[src/rtl/buffer_arbiter.sv]
// buffer_arbiter: round-robin arbiter that loads one requester's word per
// cycle into a single shared output buffer with a valid/ready handshake.
// Each buffered word is tagged with the index of the requester that sent it.
module buffer_arbiter #(
  parameter int NUM_REQ = 4,
  parameter int DATA_W  = 4,
  parameter int SRC_W   = $clog2(NUM_REQ)
) (
  input  logic                      clk,
  input  logic                      reset,
  input  logic [NUM_REQ-1:0]        req_valid,
  input  logic [NUM_REQ*DATA_W-1:0] req_data,
  output logic [NUM_REQ-1:0]        req_ready,
  output logic                      out_valid,
  output logic [DATA_W-1:0]         out_data,
  output logic [SRC_W-1:0]          out_src,
  input  logic                      out_ready
);

  logic                r_full;
  logic [DATA_W-1:0]   r_data;
  logic [SRC_W-1:0]    r_src;
  logic [SRC_W-1:0]    r_ptr;

  logic [DATA_W-1:0]   w_words [NUM_REQ];
  logic                w_load_en;
  logic                w_found;
  logic [SRC_W-1:0]    w_win;
  logic [SRC_W-1:0]    w_idx;
  logic [SRC_W-1:0]    w_ptr_next;
  logic [NUM_REQ-1:0]  w_grant;
  logic                w_load;
  int                  w_sum;

  // Split the flat request bus into per-requester words.
  for (genvar g = 0; g < NUM_REQ; g++) begin : g_words
    assign w_words[g] = req_data[g*DATA_W +: DATA_W];
  end

  // The buffer can accept a word when empty or when it drains this cycle.
  assign w_load_en = !r_full || out_ready;

  // Search requesters starting at the priority pointer, wrapping around.
  always_comb begin
    w_found = 1'b0;
    w_win   = '0;
    w_idx   = '0;
    w_sum   = 0;
    for (int k = 0; k < NUM_REQ; k++) begin
      w_sum = int'(r_ptr) + k;
      if (w_sum >= NUM_REQ) w_sum = w_sum - NUM_REQ;
      w_idx = SRC_W'(w_sum);
      if (!w_found && req_valid[w_idx]) begin
        w_found = 1'b1;
        w_win   = w_idx;
      end
    end
  end

  // One-hot grant to the winner, only inside the load window.
  always_comb begin
    w_grant = '0;
    if (w_load_en && w_found) w_grant[w_win] = 1'b1;
  end

  assign w_load     = w_load_en && w_found;
  assign w_ptr_next = (w_win == SRC_W'(NUM_REQ - 1)) ? '0 : w_win + SRC_W'(1);
  // Reset blanks the grant immediately so no word is taken during reset.
  assign req_ready  = reset ? '0 : w_grant;

  // Buffer, tag and priority pointer; pointer advances only on a load.
  always_ff @(posedge clk or posedge reset) begin
    if (reset) begin
      r_full <= 1'b0;
      r_data <= '0;
      r_src  <= '0;
      r_ptr  <= '0;
    end else if (w_load) begin
      r_full <= 1'b1;
      r_data <= w_words[w_win];
      r_src  <= w_win;
      r_ptr  <= w_ptr_next;
    end else if (r_full && out_ready) begin
      r_full <= 1'b0;
    end
  end

  assign out_valid = r_full;
  assign out_data  = r_data;
  assign out_src   = r_src;

endmodule

[config.mk]
export PLATFORM = asap7
export DESIGN_NAME = buffer_arbiter
export DESIGN_NICKNAME = d
export VERILOG_FILES = /design/src/rtl/buffer_arbiter.sv
export SDC_FILE = /design/constraint.sdc
export NUM_CORES = 1
export LEC_CHECK = 0
export BUFFER_PORTS_ARGS = -buffer_cell BUFx2_ASAP7_75t_R
export CAP_MARGIN = 20
export CORE_MARGIN = 1
export CORE_UTILIZATION = 49
export CORNER = WC
export DETAILED_ROUTE_END_ITERATION = 6
export PLACE_DENSITY = 0.8
export SYNTH_ARGS = -nofsm -noshare
export SYNTH_HDL_FRONTEND = slang
export SYNTH_SLANG_ARGS = --single-unit
[constraint.sdc]
# times in ps, capacitances in fF
create_clock -name clk -period 540 [get_ports clk]
set_input_delay 108 -clock clk [delete_from_list [all_inputs] [get_ports clk]]
set_output_delay 108 -clock clk [all_outputs]
set_load 3 [all_outputs]
==> results.sh, run 1 <==
export IMPL_drt_first_pass_iters=2
export IMPL_status="complete, no violations"
export IMPL_startpoint_type="flip-flop"
export IMPL_gr_usage_all_layers_pct=7.06
export IMPL_dpl_instance_area_um2=14.6
export IMPL_grt_pass1_wl_um=399
export IMPL_synth_commonest_cells="INVx1, AND2x2, DFFASRHQNx1"
export IMPL_yosys_area_top_type="DFFASRHQNx1"
export IMPL_clock_sinks=9
export IMPL_drc_errors=0
export IMPL_grt_setup_unrepaired="true"
export IMPL_synth_area_um2=11.2
export IMPL_hold_viol=0
export IMPL_numCtsBuffers=3
export IMPL_grt_max_degree=13
export IMPL_syn_area_per_cell_um2=0.129
export IMPL_rows=17
export IMPL_area_growth_pct=36.6
export IMPL_cts_tree="done"
export IMPL_ant_nets=0
export IMPL_gr_total_overflow=0
export IMPL_maxSlewHeadroom_pct=67.1
export IMPL_core_region_area_um2=21.6
export IMPL_fillers=121
export IMPL_yosys_most_used_dff="DFFASRHQNx1"
export IMPL_routed_wl_um=239
export IMPL_clock_latency_ps=57
export IMPL_htreeDepth=1
export IMPL_diodes=0
export IMPL_gp_congestion=0.482
export IMPL_initial_utilization_pct=51.9
export IMPL_reg2reg_slack_ps=86
export IMPL_register_area_um2=3.41
export IMPL_fp_dieW_um=6.78
export IMPL_layout_worst_path_cycle_share_pct=97.6
export IMPL_path_class="reg2out"
export IMPL_fin_skew_ps=3.90
export IMPL_drive_gt1_share_pct=56.6
export IMPL_wl_per_cell_um=1.41
export IMPL_min_period_ps=527
export IMPL_cp_arrival_ps=419
export IMPL_multi_input_area_um2=6.49
export IMPL_worstPathMaxFanout=6
export IMPL_cap_violations=0
export IMPL_worst_setup_path_end_kind="output port"
export IMPL_worstMarginPinSlew_ps=105
export IMPL_yosysUniqueCellTypes=29
export IMPL_fmax_mhz=1900
export IMPL_power_density_nw_per_um2=6270
export IMPL_pin_count=34
export IMPL_grt_pass1_vias=1057
export IMPL_top_usage_layer="M3"
export IMPL_reg2reg_depth=7
export IMPL_vias=1010
export IMPL_gr_usage_m2_pct=12.8
export IMPL_final_area_um2=15.3
export IMPL_yosysMostFrequentCell="INVx1"
export IMPL_ys_seq_elements=9
export IMPL_rr_startpoint="r_ptr[1]$_DFFE_PP0P_"
export IMPL_grt_util_m4_pct=2.79
export IMPL_cp_required_ps=432
export IMPL_viasPerCell=5.94
export IMPL_power_uw=95.8
export IMPL_setup_ws_ps=12.8
export IMPL_synth_area_top_cells="DFFASRHQNx1, AND2x2, AO221x2"
export IMPL_finalSetupViolCount=0
export IMPL_portBuffers=33
export IMPL_postSynthCellCount=87
export IMPL_dp_slack_ps=50.7
export IMPL_fin_hold_ws_ps=63.7
export IMPL_worstReg2RegEnd="out_data[2]$_DFFE_PP0P_"
export IMPL_holdBufCountCts=0
export IMPL_power_leakage_uw=0.145
export IMPL_clockBufferDepth=2
export IMPL_peakVddDrop_v=0.00271
export IMPL_hold_class="in2async"
export IMPL_clkTransAtPathRegs_ps=29
export IMPL_synthArstFlopShare_pct=100
export IMPL_slew_violations=0
export IMPL_gr_usage_m3_pct=14.4
export IMPL_die_area_um2=45.9
export IMPL_cts_root_buf="BUFx2"
export IMPL_post_route_util_pct=70.9
export IMPL_dpl_hpwl_um=197
export IMPL_drtIter0Drc=24
export IMPL_synth_top_area_share_pct=30.5
export IMPL_die_y_um=6.78
export IMPL_fin_nets=160
export IMPL_ys_warnings_count=1
export IMPL_seq_area_frac_synth_pct=30.5
registers in the layout (all words and copies together) (netlist names):
name / flops
out_src: 2
out_data: 4
r_ptr: 2
out_valid: 1
per-layer routing:
| layer | up-vias | share of wire [%] | wire [µm] |
|---|---|---|---|
| M7 | - | 0 | 0 |
| M6 | 0 | 0 | 0 |
| M5 | 0 | 10 | 24 |
| M4 | 28 | 9.2 | 22 |
| M3 | 64 | 50 | 119 |
| M2 | 523 | 30 | 72 |
| M1 | 395 | - | - |
final cells by class:
| class | instances | share of cell area, % |
|---|---|---|
| Clock buffer | 4 | 1.91 |
| Inverter | 14 | 4.01 |
| Multi-Input combinational cell | 58 | 42.5 |
| Sequential cell | 9 | 22.3 |
| Tap cell | 34 | 6.49 |
| Tie cell | 9 | 2.58 |
| Timing Repair Buffer | 42 | 20.2 |
how the worst max path moves through the flow:
stage                              end  cells after the start  slack (ps)            startpoint
final                     req_ready[3]                      6          13  r_ptr[1]$_DFFE_PP0P_
after detailed placement  req_ready[1]                      7          51          req_valid[0]
after global placement    req_ready[1]                      7          53          req_valid[0]
after floorplan           req_ready[2]                      5          68          req_valid[3]
after CTS                 req_ready[2]                      6           5  r_ptr[1]$_DFFE_PP0P_
after global routing      req_ready[0]                      5        -0.3  r_ptr[1]$_DFFE_PP0P_
logic make-up after synthesis:
kind of cell / share of synthesized area [%]
and+or+nand+nor: 31.9
AOI/OAI and AO/OA: 24.6
buffers and inverters: 11.1
DFF: 30.5
xor gates and xnor gates: 1.43
other: 0.391
worst max-delay path, cell delays in order (launching register included):
cell and delay, ps:
DFFASRHQNx1 121, BUFx3 47, AND2x2 31, AO21x2 44
AOI211x1 37, AND3x1 44, BUFx2 37
power breakdown:
group	total, µW	switching (µW)	internal, µW
Sequential	28.2	4.55	23.6
Clock	11.3	5.43	5.82
Combinational	56.4	27.1	29.2
cell usage in the layout (no fill, tap or decap):
cell type,count
INVx1,14
AO221x2,4
AOI211x1,1
XNOR2x2,1
NOR2x1,1
BUFx3,2
AO211x2,1
NAND3x1,1
OAI21x1,1
AND2x2,9
AO21x1,3
AOI21x1,1
AOI221x1,1
OR4x1,4
AO21x2,1
AND3x1,6
BUFx2,44
OA211x2,1
TIEHIx1,9
OR2x2,1
OR3x1,2
AO31x2,1
NAND2x1,6
AND4x2,3
OR4x2,4
DFFASRHQNx1,9
OA21x2,4
AO22x2,1
metrics by stage:
step / TNS (ps) / cells
3_5_place_dp: 0 / 161
6_report: 0 / 170
4_1_cts: 0 / 169
2_1_floorplan: 0 / 95
5_1_grt: -0.323 / 170
3_3_place_gp: 0 / 161
repair_timing:
action,in CTS,in global routing
hold endpoints to repair,0,0
gates resized for setup,0,0
cloned,0,0
endpoints found under the setup margin,3,4
pin swaps,0,4
setup buffers,4,1
Note: power is estimated with default switching activity, not from simulation.
==> run 2: changes to the inputs <==
CTS_BUF_LIST = BUFx4_ASAP7_75t_R BUFx8_ASAP7_75t_R   (was unset)
==> results.sh, run 2 (same netlist as run 1, synthesis figures left out) <==
export IMPL_finalSetupViolCount=0
export IMPL_status="complete, no violations"
export IMPL_dp_slack_ps=50.7
export IMPL_die_y_um=6.78
export IMPL_routed_wl_um=241
export IMPL_pin_count=34
export IMPL_ant_nets=0
export IMPL_max_stage_delay_ps=119
export IMPL_drc_errors=0
export IMPL_numCtsBuffers=3
export IMPL_path_cells="OR4x2 > NAND3x2 > AND2x2 > AND3x1 > BUFx2"
export IMPL_largest_register_ffs=4
export IMPL_viasPerCell=5.88
export IMPL_grt_pass1_wl_um=400
export IMPL_layout_common_cells="BUFx2, INVx1, AND2x2, DFFASRHQNx1, TIEHIx1"
export IMPL_portBuffers=33
export IMPL_dpl_hpwl_um=197
export IMPL_core_region_area_um2=21.6
export IMPL_worstPathMaxFanout=6
export IMPL_grt_pass1_vias=1049
export IMPL_gr_total_overflow=0
export IMPL_vias=1011
export IMPL_gp_congestion=0.482
export IMPL_hold_viol=0
export IMPL_worst_setup_path_end_kind="output port"
export IMPL_slew_violations=0
export IMPL_min_period_ps=531
export IMPL_hold_class="in2async"
export IMPL_grt_setup_unrepaired="true"
export IMPL_post_route_util_pct=72.8
export IMPL_area_growth_pct=40.4
export IMPL_cts_tree="done"
export IMPL_clock_latency_ps=66
export IMPL_setup_ws_ps=9.41
export IMPL_startpoint_type="flip-flop"
export IMPL_fin_hold_ws_ps=56.4
export IMPL_cap_violations=0
export IMPL_cp_arrival_ps=423
export IMPL_wl_per_cell_um=1.40
export IMPL_cts_root_buf="BUFx4"
export IMPL_htreeDepth=1
export IMPL_initial_utilization_pct=51.9
export IMPL_crit_start="r_ptr[1]$_DFFE_PP0P_"
export IMPL_clock_sinks=9
export IMPL_path_class="reg2out"
export IMPL_rr_startpoint="r_ptr[1]$_DFFE_PP0P_"
export IMPL_grt_max_degree=13
export IMPL_fp_dieW_um=6.78
export IMPL_cp_required_ps=432
export IMPL_layout_worst_path_cycle_share_pct=98.3
export IMPL_peakVddDrop_v=0.00283
export IMPL_fin_skew_ps=1.87
export IMPL_clkTransAtPathRegs_ps=21
export IMPL_gr_usage_all_layers_pct=7.06
export IMPL_diodes=0
export IMPL_rows=17
export IMPL_clockBufferDepth=2
export IMPL_fmax_mhz=1880
export IMPL_drive_gt1_share_pct=58.0
export IMPL_worstMarginPinSlew_ps=105
export IMPL_power_uw=102
export IMPL_crit_path_top_delay_cell="DFFASRHQNx1"
export IMPL_drtIter0Drc=17
export IMPL_fin_nets=162
export IMPL_die_area_um2=45.9
export IMPL_drt_first_pass_iters=3
export IMPL_maxSlewHeadroom_pct=67.0
export IMPL_power_leakage_uw=0.153
export IMPL_final_common_cell="BUFx2"
export IMPL_power_density_nw_per_um2=6500
## run 2: changes by cell type in the layout (fill, tap and decap cells not counted), sizes merged
cell,change
BUF,+2
## run 2: final timing paths
path / slack (ps) / to / cells after the start
min: 56 / out_src[0]$_DFFE_PP0P_ / 2
min in group clk: 83 / out_valid$_DFFE_PP0P_ / 3
min reg2reg: 104 / out_src[1]$_DFFE_PP0P_ / 2
max reg2reg: 89 / out_data[2]$_DFFE_PP0P_ / 7
max: 9 / req_ready[0] / 5
max in group asynchronous: 395 / out_data[1]$_DFFE_PP0P_ / 3
## run 2: cell type report
cell class,instances,area (µm²)
clock buffers,4,0.408
fillers,118,5.86
inverters,14,0.612
multi-input cells,58,6.62
flip-flops and latches,9,3.41
well taps,34,0.991
tie cells,9,0.394
repair buffers,44,3.27
## run 2: critical path: cells and delay by family (launching register included)
kind	cells	cell delay (ps)
buf+inv	1	36
flops	1	119
simple gates	4	200
## run 2: stage by stage
stage                     area (µm²)  setup TNS, ps  std cells
final                           15.7              0        172
after global routing            15.7          -3.14        172
after CTS                       15.4              0        170
after detailed placement        14.6              0        161
after global placement          14.6              0        161
after floorplan                 11.5              0         95
## run 2: report_power, final
group	switching, µW	total [µW]	internal, µW
clock network	5.33	15.7	10.3
registers	4.55	28.3	23.7
logic	27.9	58.2	30.2
total	37.7	102	64.2
## run 2: repair_timing
action | 4_1_cts | 5_1_grt
setup buffers | 5 | 2
endpoints found under the setup margin | 4 | 4
gates resized for setup | 0 | 3
pin swaps | 0 | 4
hold buffers | 0 | 0
## run 2: routing by layer
metal | up-vias | wire length, µm | global-route usage, % | share of wire (%)
M7 | - | 0 | 0 | 0
M3 | 61 | 120 | 14.4 | 50
M2 | 525 | 74 | 13.0 | 31
M5 | 0 | 22 | 4.14 | 9.1
M1 | 398 | - | - | -
M4 | 27 | 23 | 3.08 | 9.5
M6 | 0 | 0 | 0 | 0
==> run 3: changes to the inputs <==
CORE_UTILIZATION = 51   (was 49)
PLACE_DENSITY = 0.83   (was 0.8)
TNS_END_PERCENT = 10   (was unset)
==> results.sh, run 3 (same netlist as run 1, synthesis figures left out) <==
export IMPL_status="complete, no violations"
export IMPL_initial_utilization_pct=52.5
export IMPL_area_growth_pct=40.8
export IMPL_htreeDepth=1
export IMPL_clock_sinks=9
export IMPL_wl_m3_um=142
export IMPL_hold_class="in2async"
export IMPL_path_cells="BUFx3 > OR3x1 > NAND3x2 > AND2x4 > AND3x1 > BUFx3"
export IMPL_drive_gt1_share_pct=57.7
export IMPL_diodes=0
export IMPL_pin_count=34
export IMPL_vias=987
export IMPL_finalSetupViolCount=0
export IMPL_die_area_um2=44.6
export IMPL_portBuffers=33
export IMPL_path_class="reg2out"
export IMPL_fmax_mhz=1890
export IMPL_startpoint_type="flip-flop"
export IMPL_viasPerCell=5.77
export IMPL_reg2reg_depth=6
export IMPL_cts_tree="done"
export IMPL_drt_first_pass_iters=3
export IMPL_routed_wl_um=262
export IMPL_cp_required_ps=432
export IMPL_layout_worst_path_cycle_share_pct=98.0
export IMPL_die_y_um=6.68
export IMPL_setup_ws_ps=10.8
export IMPL_worstMarginPinSlew_ps=114
export IMPL_post_route_util_pct=73.9
export IMPL_maxSlewHeadroom_pct=64.3
export IMPL_worstPathMaxFanout=4
export IMPL_worstReg2RegEnd="out_data[0]$_DFFE_PP0P_"
export IMPL_power_density_nw_per_um2=6540
export IMPL_dr_wl_m4_um=26
export IMPL_clock_latency_ps=68
export IMPL_final_setup_tns_ps=0
export IMPL_gp_congestion=0.477
export IMPL_ant_nets=0
export IMPL_max_stage_delay_ps=111
export IMPL_crit_path_top_delay_cell="DFFASRHQNx1"
export IMPL_fin_nets=161
export IMPL_fin_skew_ps=2.62
export IMPL_final_common_cell="BUFx2"
export IMPL_drtIter0Drc=25
export IMPL_cpMostUsedCell="BUFx3"
export IMPL_rows=17
export IMPL_dpl_instance_area_um2=14.6
export IMPL_drt_m2_wl_um=77
export IMPL_cp_arrival_ps=421
export IMPL_wl_per_cell_um=1.53
export IMPL_grt_pass1_vias=1008
export IMPL_cap_violations=0
export IMPL_largest_register_ffs=4
export IMPL_clkTransAtPathRegs_ps=23
export IMPL_fp_dieW_um=6.68
export IMPL_rr_startpoint="r_ptr[0]$_DFFE_PP0P_"
export IMPL_grt_setup_unrepaired="true"
export IMPL_dpl_hpwl_um=204
export IMPL_reg2reg_slack_ps=120
export IMPL_power_leakage_uw=0.157
export IMPL_hold_viol=0
export IMPL_dp_slack_ps=46.5
export IMPL_peakVddDrop_v=0.00311
export IMPL_grt_pass1_wl_um=421
export IMPL_gr_total_overflow=0
export IMPL_clockBufferDepth=2
export IMPL_power_uw=103
export IMPL_numCtsBuffers=3
export IMPL_slew_violations=0
export IMPL_grt_max_degree=13
export IMPL_cts_root_buf="BUFx4"
export IMPL_worst_setup_path_end_kind="output port"
export IMPL_layout_common_cells="BUFx2, INVx1, DFFASRHQNx1, TIEHIx1, AND2x2"
export IMPL_min_period_ps=529
export IMPL_drc_errors=0
export IMPL_core_region_area_um2=21.3
export IMPL_final_area_um2=15.7
export IMPL_holdBufCountCts=0
export IMPL_gr_usage_all_layers_pct=7.63
==> run 3: cell types whose count changed in the layout (fill, tap and decap cells not counted) <==
cell and delta:
INVx2 +1, BUFx2 -4, BUFx3 +2, BUFx6f +1, BUFx4 -1, AND2x4 +1
AND2x2 -1
==> run 3: metrics by stage <==
step,hold slack (ps),std cells
5_1_grt,56.3,171
3_5_place_dp,103,161
3_3_place_gp,102,161
4_1_cts,56.3,168
6_report,55.5,171
2_1_floorplan,100,95
==> run 3: power breakdown <==
group / internal [µW] / switching (µW)
sequential: 23.7 / 3.65
clock: 8.14 / 5.86
combinational: 31.5 / 30.0
total: 63.3 / 39.5
==> run 3: worst max path at each step <==
stage	to	depth (start not counted)	from	slack (ps)
after floorplan	req_ready[2]	5	req_valid[3]	68
after global placement	req_ready[1]	7	req_valid[0]	55
after detailed placement	req_ready[0]	7	req_valid[0]	46
after CTS	req_ready[0]	7	r_ptr[1]$_DFFE_PP0P_	1
after global routing	req_ready[0]	7	r_ptr[1]$_DFFE_PP0P_	-3
final	req_ready[0]	6	r_ptr[0]$_DFFE_PP0P_	11
==> run 3: final cells by class <==
| class | instances | area, µm² |
|---|---|---|
| timing repair buffer | 43 | 3.30 |
| tie | 9 | 0.394 |
| fill | 120 | 5.57 |
| multi-input combinational | 58 | 6.68 |
| inverter | 14 | 0.612 |
| clock buffer | 3 | 0.306 |
| sequential | 9 | 3.41 |
| tap | 34 | 0.991 |
| clock inverter | 1 | 0.0583 |
==> run 3: critical path, delay by kind of cell, from the launching register on <==
kind / cells / cell delay, ps
AND/OR/NAND/NOR: 4 / 166
flip-flops: 1 / 111
buffers and inverters: 2 / 75
==> run 3: what timing repair did <==
action,4_1_cts,5_1_grt
endpoints found under the hold margin,0,0
endpoints found under the setup margin,4,4
gates resized for setup,0,6
pin swaps,0,2
cloned,0,0
setup buffers,3,3
==> run 3: routing by layer <==
layer | share of wire (%) | vias to the layer above | track usage (%)
M5 | 6.1 | 0 | 3.58
M6 | 0 | 0 | 0
M1 | - | 396 | -
M3 | 54 | 59 | 16.7
M4 | 9.9 | 23 | 3.60
M7 | 0 | - | 0
M2 | 29 | 509 | 13.3
